$ cat src/rtl/cpu_pkg.sv
// cpu_pkg: definitions shared by the fetch stage and the cpu control FSM.
//   - instruction format codes carried in inst[1:0]
//   - branch condition codes carried in inst[3:2] and on cmp_flag
//   - fetch sequencer state encoding
package cpu_pkg;

   localparam logic [1:0] FMT_REG = 2'b00;
   localparam logic [1:0] FMT_IMM = 2'b01;
   localparam logic [1:0] FMT_BR  = 2'b10;

   localparam logic [1:0] COND_EQ   = 2'b00;
   localparam logic [1:0] COND_GT   = 2'b01;
   localparam logic [1:0] COND_LT   = 2'b10;
   // cmp_flag value meaning "no compare result"; never satisfies a branch
   localparam logic [1:0] COND_NONE = 2'b11;

   typedef enum logic [2:0] {
      IDLE,
      FETCH,
      LOAD,
      ISSUE,
      WAIT_DONE
   } fetch_state_t;

endpackage

$ cat src/rtl/branch_resolver.sv
// branch_resolver: combinational next-PC computation.
// Ports:
//   pc       in  ADDR_W : current program counter
//   inst     in  INST_W : instruction being completed
//   cmp_flag in  2      : ALU compare result sampled in the done cycle
//   next_pc  out ADDR_W : branch target when taken, else pc+1 (wrapping)
module branch_resolver
   import cpu_pkg::*;
#(
   parameter int ADDR_W = 8,
   parameter int INST_W = 16
) (
   input  logic [ADDR_W-1:0] pc,
   input  logic [INST_W-1:0] inst,
   input  logic [1:0]        cmp_flag,
   output logic [ADDR_W-1:0] next_pc
);

   localparam logic [ADDR_W-1:0] PC_ONE = 1;

   logic [1:0]        cond;
   logic [ADDR_W-1:0] target;
   logic              taken;
   logic              unused_inst;

   assign cond   = inst[3:2];
   assign target = inst[ADDR_W+3:4];

   // A branch whose condition field is "none" can never match, even
   // though cmp_flag may also read "none".
   assign taken  = (inst[1:0] == FMT_BR) && (cond != COND_NONE) && (cond == cmp_flag);

   assign next_pc = taken ? target : (pc + PC_ONE);

   // Upper opcode bits are decoded by cpu, not here.
   assign unused_inst = ^inst;

endmodule

$ cat src/rtl/fetch_unit.sv
// fetch_unit: instruction fetch stage feeding the cpu control FSM.
// Holds the PC, reads the synchronous instruction ROM, presents the
// instruction on inst with a one-cycle run pulse and holds it until cpu
// signals done, then advances the PC.
// Optional feature macro: FETCH_BRANCH_EN (branch resolution on format
// 2'b10 against cmp_flag; without it every instruction advances to pc+1).
// Ports:
//   clk, reset           : clock and synchronous active-high reset
//   start                : begin execution at pc (IDLE only)
//   stop                 : finish current instruction, then go IDLE
//   mem_addr, mem_en     : ROM read address and strobe
//   mem_rdata            : ROM data, valid the cycle after mem_en
//   inst, run            : instruction and start pulse to cpu
//   done                 : cpu completion (its S2)
//   cmp_flag             : last ALU compare result
//   pc, busy             : program counter and not-IDLE status
module fetch_unit
   import cpu_pkg::*;
#(
   parameter int ADDR_W = 8,
   parameter int INST_W = 16
) (
   input  logic              clk,
   input  logic              reset,
   input  logic              start,
   input  logic              stop,
   output logic [ADDR_W-1:0] mem_addr,
   output logic              mem_en,
   input  logic [INST_W-1:0] mem_rdata,
   output logic [INST_W-1:0] inst,
   output logic              run,
   input  logic              done,
   input  logic [1:0]        cmp_flag,
   output logic [ADDR_W-1:0] pc,
   output logic              busy
);

   fetch_state_t      state, state_next;
   logic [ADDR_W-1:0] next_pc;

`ifdef FETCH_BRANCH_EN
   branch_resolver #(
      .ADDR_W (ADDR_W),
      .INST_W (INST_W)
   ) u_branch_resolver (
      .pc       (pc),
      .inst     (inst),
      .cmp_flag (cmp_flag),
      .next_pc  (next_pc)
   );
`else
   localparam logic [ADDR_W-1:0] PC_ONE = 1;
   logic unused_cmp_flag;

   assign next_pc         = pc + PC_ONE;
   assign unused_cmp_flag = ^cmp_flag;
`endif

   always_ff @(posedge clk) begin
      if (reset) begin
         state <= IDLE;
      end else begin
         state <= state_next;
      end
   end

   // Outputs decode from state only so nothing follows done combinationally.
   always_comb begin
      state_next = state;
      mem_en     = 1'b0;
      mem_addr   = '0;
      run        = 1'b0;
      busy       = 1'b1;
      unique case (state)
         IDLE: begin
            busy = 1'b0;
            if (start) begin
               state_next = FETCH;
            end
         end
         FETCH: begin
            mem_en     = 1'b1;
            mem_addr   = pc;
            state_next = LOAD;
         end
         LOAD: begin
            state_next = ISSUE;
         end
         ISSUE: begin
            run        = 1'b1;
            state_next = WAIT_DONE;
         end
         WAIT_DONE: begin
            if (done) begin
               state_next = stop ? IDLE : FETCH;
            end
         end
         default: begin
            state_next = IDLE;
         end
      endcase
   end

   // inst only loads in LOAD, so it is stable from ISSUE through done;
   // pc only moves on the done edge.
   always_ff @(posedge clk) begin
      if (reset) begin
         pc   <= '0;
         inst <= '0;
      end else begin
         if (state == LOAD) begin
            inst <= mem_rdata;
         end
         if ((state == WAIT_DONE) && done) begin
            pc <= next_pc;
         end
      end
   end

endmodule

$ cat config.mk
export PLATFORM = asap7
export DESIGN_NAME = fetch_unit
export DESIGN_NICKNAME = d
export VERILOG_FILES = /design/src/rtl/cpu_pkg.sv /design/src/rtl/branch_resolver.sv /design/src/rtl/fetch_unit.sv
export SDC_FILE = /design/constraint.sdc
export NUM_CORES = 1
export LEC_CHECK = 0
export ABC_AREA = 0
export BUFFER_PORTS_ARGS = -buffer_cell BUFx2_ASAP7_75t_R
export CAP_MARGIN = 20
export CORE_MARGIN = 3
export CORE_UTILIZATION = 48
export CORNER = TC
export DETAILED_ROUTE_END_ITERATION = 10
export PLACE_DENSITY_LB_ADDON = 0.12
export SYNTH_ARGS = -nofsm -noshare
export SYNTH_HDL_FRONTEND = slang
export SYNTH_SLANG_ARGS = --single-unit
$ cat constraint.sdc
# times in ps, capacitances in fF
create_clock -name clk -period 253 [get_ports clk]
set_clock_uncertainty 5 [all_clocks]
set_input_delay 50.6 -clock clk [delete_from_list [all_inputs] [get_ports clk]]
set_output_delay 50.6 -clock clk [all_outputs]
set_load 1 [all_outputs]
==> results of run 1 <==
## worst paths after layout
kind,from,to
max reg2reg,state[0]$_SDFFE_PP0P_,pc[2]$_SDFFE_PP0P_
min,stop,state[0]$_SDFFE_PP0P_
min reg2reg,pc[7]$_SDFFE_PP0P_,pc[7]$_SDFFE_PP0P_
max,state[1]$_SDFFE_PP0P_,mem_addr[4]
## sequential cells by signal (all words and copies together) (netlist names)
register and cells:
pc 8, inst 16, state 3
## worst max-delay path: cells and delay by family (launching register included)
kind	cells	cell delay, ps
buffers and inverters	2	36
flip-flops	1	66
AND/OR/NAND/NOR	2	62
## layout by cell type, fill, tap and decap left out, drive strengths merged
cell type	instances
BUF	75
INV	31
DFFHQN	27
NAND2	18
OA211	17
NOR2	8
AND3	6
OR3	6
OAI21	5
XNOR2	3
AND2	3
OR5	2
OR4	2
AO21	2
AND4	2
XOR2	1
AOI21	1
OA21	1
## logic make-up (layout without fill, tap and decap cells)
family,Yosys count,count (layout)
buf+inv,38,106
xor+xnor,4,4
flops,27,27
compound gates,26,26
simple gates,46,47
## what timing repair did
item / in CTS / in global routing
resized for setup: 14 / 0
hold buffers: 1 / 0
gates cloned: 1 / 0
setup buffers: 6 / 0
hold endpoints to repair: 1 / 0
endpoints found under the setup margin: 11 / 11
pin swaps: 5 / 0
## area by class of cell
cell class | instances | area (um^2)
clock buffers | 4 | 0.292
fillers | 215 | 9.59
inverters | 31 | 1.40
multi-input cells | 77 | 7.93
flip-flops and latches | 27 | 7.87
well taps | 42 | 1.22
repair buffers | 71 | 5.67
## cells in the mapped netlist, drive strengths merged
| master | count |
|---|---|
| INV | 31 |
| DFFHQN | 27 |
| NAND2 | 18 |
| OA211 | 17 |
| NOR2 | 8 |
| BUF | 7 |
| AND3 | 6 |
| OAI21 | 5 |
| OR3 | 5 |
| AND2 | 3 |
| XNOR2 | 3 |
| AND4 | 2 |
| AO21 | 2 |
| OR4 | 2 |
| OR5 | 2 |
| AOI21 | 1 |
| OA21 | 1 |
| XOR2 | 1 |
## per-layer routing
| metal | wire length (um) | up-vias | share of wire, % |
|---|---|---|---|
| M1 | - | 590 | - |
| M2 | 163 | 719 | 34 |
| M3 | 194 | 111 | 40 |
| M4 | 83 | 32 | 17 |
| M5 | 39 | 0 | 8.1 |
| M6 | 0 | 0 | 0 |
| M7 | 0 | - | 0 |
## power groups by stage
stage                     Clock [uW]  Sequential, uW  Combinational (uW)
after floorplan                    0             158                47.2
after global placement             0             157                71.0
after detailed placement           0             157                71.8
after CTS                       54.4             152                79.1
after global routing            58.7             152                83.3
final                           54.2             152                78.0
## metrics by stage
stage,TNS (ps),total power (uW)
CTS,-165,285
finish,-182,284
global placement,0,228
detailed placement,0,229
global route,-285,294
floorplan,0,205
==> flow_summary_export.csv, run 1 <==
group,metric,value,unit
critical_path,worstSetupPathType,"reg -> out",
sta,max-slew-margin-rel,81.8,%
detailed_routing,firstDrtPassIters,2,
placement,place_area,23.2,um^2
critical_path,cp_max_fo,4,
global_routing,busiest_layer,"M2",
logic_synthesis,ys_seq_area_share,44.6,%
sta,slew_viol_final,0,
detailed_routing,drc_errors,0,
layout,final_layout_size_suffix_gt1_share,49.0,%
logic_synthesis,synth-xor-area-share,3.71,%
logic_synthesis,synth_comb_area_leader,"simple AND/OR/NAND/NOR gates",
logic_synthesis,netlist.top_cell.by_area,"DFFHQNx1",
cts,cts_buffers,3,
critical_path,critPathRequiredTime,197,ps
logic_synthesis,synth_warnings,1,
logic_synthesis,synth_area,17.7,um^2
placement,post-place-ws,16.9,ps
placement,place_congestion,0.500,
power,leakagePower,0.0245,uW
layout,fin_nets,234,
logic_synthesis,synth_compound_area_share,16.7,%
critical_path,worst-r2r-setup-slack,11,ps
sta,min_period,274,ps
global_routing,grt_max_degree,33,
sta,timing.hold.ws,8.43,ps
placement,place_inst,240,
cts,clkSinkCount,27,
power,powerDensity,11600,nW/um^2
layout,antenna_cells,0,
floorplanning,pin_count,58,
critical_path,worstSetupStartpointType,"register",
cts,clockBufferDepth,2,
cts,cts_root_buf,"BUFx2",
logic_synthesis,synth-simple-area-share,23.8,%
logic_synthesis,synthAdderAreaFrac,0,%
critical_path,slowest_delay,66,ps
cts,cts_htree_levels,1,
floorplanning,start_util,52.0,%
critical_path,cpMaxStageDelayCell,"DFFHQNx1",
sta,fin_ws,-21.3,ps
sta,setup_viol,11,
logic_synthesis,synth_top_area_share,44.6,%
global_routing,grtUsagem4,3.53,%
layout,stdcell_count,252,
logic_synthesis,syn-num-nets,164,
logic_synthesis,yosys_register_bits,27,
detailed_routing,wl_per_cell,1.90,um
placement,io_buffers,55,
hold_path,hold_class,"in -> reg",
cts,cts_tree,"done",
logic_synthesis,synth.avg_cell_area,0.125,um^2
sta,fmax,3650,MHz
logic_synthesis,synthDistinctLibCells,24,
global_routing,grt_pass1_wl,739,um
global_routing,m2_usage,7.41,%
floorplanning,die_w,12.1,um
detailed_routing,vias_per_cell,5.76,
layout,syn2layout_area_growth,38.0,%
detailed_routing,drt_iter0_markers,44,
critical_path,endpoint_kind,"output pin",
power,switching_share,28.5,%
sta,rsz0062_at_grt,"true",
global_routing,grt_use_total,3.98,%
floorplanning,die_area,146,um^2
floorplanning,die_h,12.1,um
critical_path,worstPathCellList,"INVx2 > OR3x1 > NOR2x1 > BUFx3",
critical_path,reg2regPathDepth,5,
power,vdd_drop_max,3.64,mV
power,combinationalPowerShare,27.5,%
detailed_routing,routed_wl,480,um
floorplanning,num_rows,21,
sta,hold_viol,0,
layout,final_area,24.4,um^2
power,seqPwrFrac,53.4,%
global_routing,grt_pass1_vias,1418,
placement,post-dp-hpwl,369,um
sta,fin_crit_sh,108,%
layout,finish.utilization,71.8,%
hold_path,hold_depth,3,
power,internal-power,203,uW
critical_path,cp.arrival,219,ps
status,violations,"negative setup slack",
flow_run,maxCapViolCount,0,
detailed_routing,vias,1452,
logic_synthesis,synth_cells,141,
cts,clk_latency,53,ps
global_routing,global_route.overflow_total,0,
power,clockPowerShare,19.1,%
cts,path_clk_slew,48,ps
power,p_sw,80.9,uW
global_routing,grt_util_m3,6.87,%
status,status,"finished with violations",
logic_synthesis,synthTopCellsByArea,"DFFHQNx1 45%, OA211x2 11%, NAND2x1 8.9%, INVx1 7.4%, NOR2x1 4.0%",
detailed_routing,ant_nets,0,
sta,worst_pin_slew,58.1,ps
floorplanning,design.core.area,34.0,um^2
(Power assumes the default switching activity.)
==> run 2, diff against run 1 <==
--- a/config.mk
+++ b/config.mk
@@ -8,9 +8,11 @@
 export ABC_AREA = 0
 export BUFFER_PORTS_ARGS = -buffer_cell BUFx2_ASAP7_75t_R
 export CAP_MARGIN = 20
+export CORE_ASPECT_RATIO = 0.8
 export CORE_MARGIN = 3
-export CORE_UTILIZATION = 48
+export CORE_UTILIZATION = 50
 export CORNER = TC
+export CTS_BUF_LIST = BUFx8_ASAP7_75t_R
 export DETAILED_ROUTE_END_ITERATION = 10
 export PLACE_DENSITY_LB_ADDON = 0.12
 export SYNTH_ARGS = -nofsm -noshare
==> flow_summary_export.csv, run 2 (same netlist as run 1, synthesis figures left out) <==
group,metric,value,unit
status,status,"finished with violations",
status,violations,"negative setup slack",
cts,path_clk_slew,18,ps
detailed_routing,drt_iter0_markers,36,
cts,clk_latency,46,ps
layout,top_register,"inst",
critical_path,worstSetupStartpointType,"register",
cts,cts_htree_levels,1,
global_routing,grt_pass1_wl,708,um
global_routing,global_route.overflow_total,0,
floorplanning,die_h,11.3,um
detailed_routing,wl_m3,176,um
critical_path,cp_max_fo,5,
power,leakagePower,0.0245,uW
placement,post-dp-hpwl,387,um
critical_path,slowest_delay,60,ps
critical_path,cpMaxStageDelayCell,"DFFHQNx1",
cts,cts_root_buf,"BUFx8",
sta,rsz0062_at_grt,"true",
critical_path,path_buf_inv,2,
sta,fmax,3850,MHz
sta,hold_viol,0,
power,powerDensity,12700,nW/um^2
global_routing,grt_pass1_vias,1370,
detailed_routing,vias,1453,
hold_path,hold_class,"in -> reg",
flow_run,maxCapViolCount,0,
placement,place_inst,236,
sta,setup_viol,7,
detailed_routing,wl_m2,160,um
layout,final_cell_mix,"45 x BUFx2, 30 x INVx1, 27 x DFFHQNx1",
sta,fin_crit_sh,103,%
layout,stdcell_count,244,
layout,fin_nets,232,
critical_path,cp.arrival,204,ps
layout,final_common_cell,"BUFx2",
cts,cts_tree,"done",
floorplanning,die_w,12.6,um
critical_path,worstSetupPathType,"reg -> out",
cts,clockBufferDepth,2,
critical_path,worstPathCellList,"INVx2 > OR3x2 > NOR2x1 > BUFx3",
floorplanning,design.core.area,32.0,um^2
layout,reg.largest.list,"inst x16, pc x8, state x3",
sta,worst_pin_slew,51.7,ps
floorplanning,die_area,143,um^2
floorplanning,pin_count,58,
placement,io_buffers,55,
layout,final_area,24.3,um^2
placement,place_congestion,0.505,
power,vdd_drop_max,4.18,mV
critical_path,endpoint_kind,"output pin",
cts,clkSinkCount,27,
layout,largest_register_ffs,16,
placement,place_area,23.2,um^2
sta,max-slew-margin-rel,83.8,%
floorplanning,start_util,55.2,%
critical_path,critPathRequiredTime,197,ps
sta,slew_viol_final,0,
detailed_routing,drc_errors,0,
layout,syn2layout_area_growth,37.4,%
global_routing,grt_max_degree,33,
detailed_routing,m4_length,80,um
sta,timing.hold.ws,8.91,ps
cts,cts_buffers,3,
detailed_routing,routed_wl,474,um
detailed_routing,firstDrtPassIters,2,
detailed_routing,vias_per_cell,5.95,
layout,final_layout_size_suffix_gt1_share,48.6,%
global_routing,grt_use_total,3.96,%
layout,antenna_cells,0,
sta,min_period,260,ps
detailed_routing,wl_per_cell,1.94,um
sta,setup-tns-final,-34.3,ps
sta,fin_ws,-6.85,ps
layout,finish.utilization,75.8,%
critical_path,path_delay_family,"simple AND/OR/NAND/NOR gates",
floorplanning,num_rows,18,
detailed_routing,ant_nets,0,
run 2: cell count changes in the layout (fill, tap and decap cells not counted), sizes merged:
cell and delta:
BUF -3, INV +1
run 2: worst paths after layout:
check	cells after the start	startpoint	endpoint	slack [ps]
worst max-delay path	4	state[1]$_SDFFE_PP0P_	mem_addr[1]	-7
worst min-delay path	2	reset	pc[7]$_SDFFE_PP0P_	9
worst max register to register	6	state[1]$_SDFFE_PP0P_	pc[2]$_SDFFE_PP0P_	7
worst min register to register	3	pc[7]$_SDFFE_PP0P_	pc[7]$_SDFFE_PP0P_	71
run 2: routing by layer:
layer	vias to the layer above	GRT usage, %	part of all wire (%)
M1	587	-	-
M2	725	6.96	34
M3	110	6.49	37
M4	31	3.74	17
M5	0	2.64	12
M6	0	0	0
M7	-	0	0
run 2: power breakdown:
group	leakage (uW)	switching, uW	internal (uW)
clock	0.000742	37.5	41.4
sequential	0.00598	8.07	145
combinational	0.0178	34.6	41.8
total	0.0245	80.1	228
run 2: final cells by class:
| class | instances | area [um^2] |
|---|---|---|
| Multi-Input combinational cell | 77 | 7.95 |
| Sequential cell | 27 | 7.87 |
| Fill cell | 187 | 7.74 |
| Timing Repair Buffer | 69 | 5.44 |
| Inverter | 31 | 1.40 |
| Tap cell | 36 | 1.05 |
| Clock buffer | 3 | 0.525 |
| Clock inverter | 1 | 0.0437 |
run 2: per-stage QoR:
stage	setup WS, ps	total power [uW]
3_3_place_gp	19.8	229
5_1_grt	-13.4	318
6_report	-6.85	308
2_1_floorplan	19.1	205
3_5_place_dp	15.9	231
4_1_cts	-9.93	310
run 2: what timing repair did:
item | CTS | global route
pin swaps | 2 | 2
hold buffers | 0 | 0
resized for setup | 12 | 1
setup buffers | 2 | 2
gates cloned | 1 | 0
endpoints found under the setup margin | 10 | 11
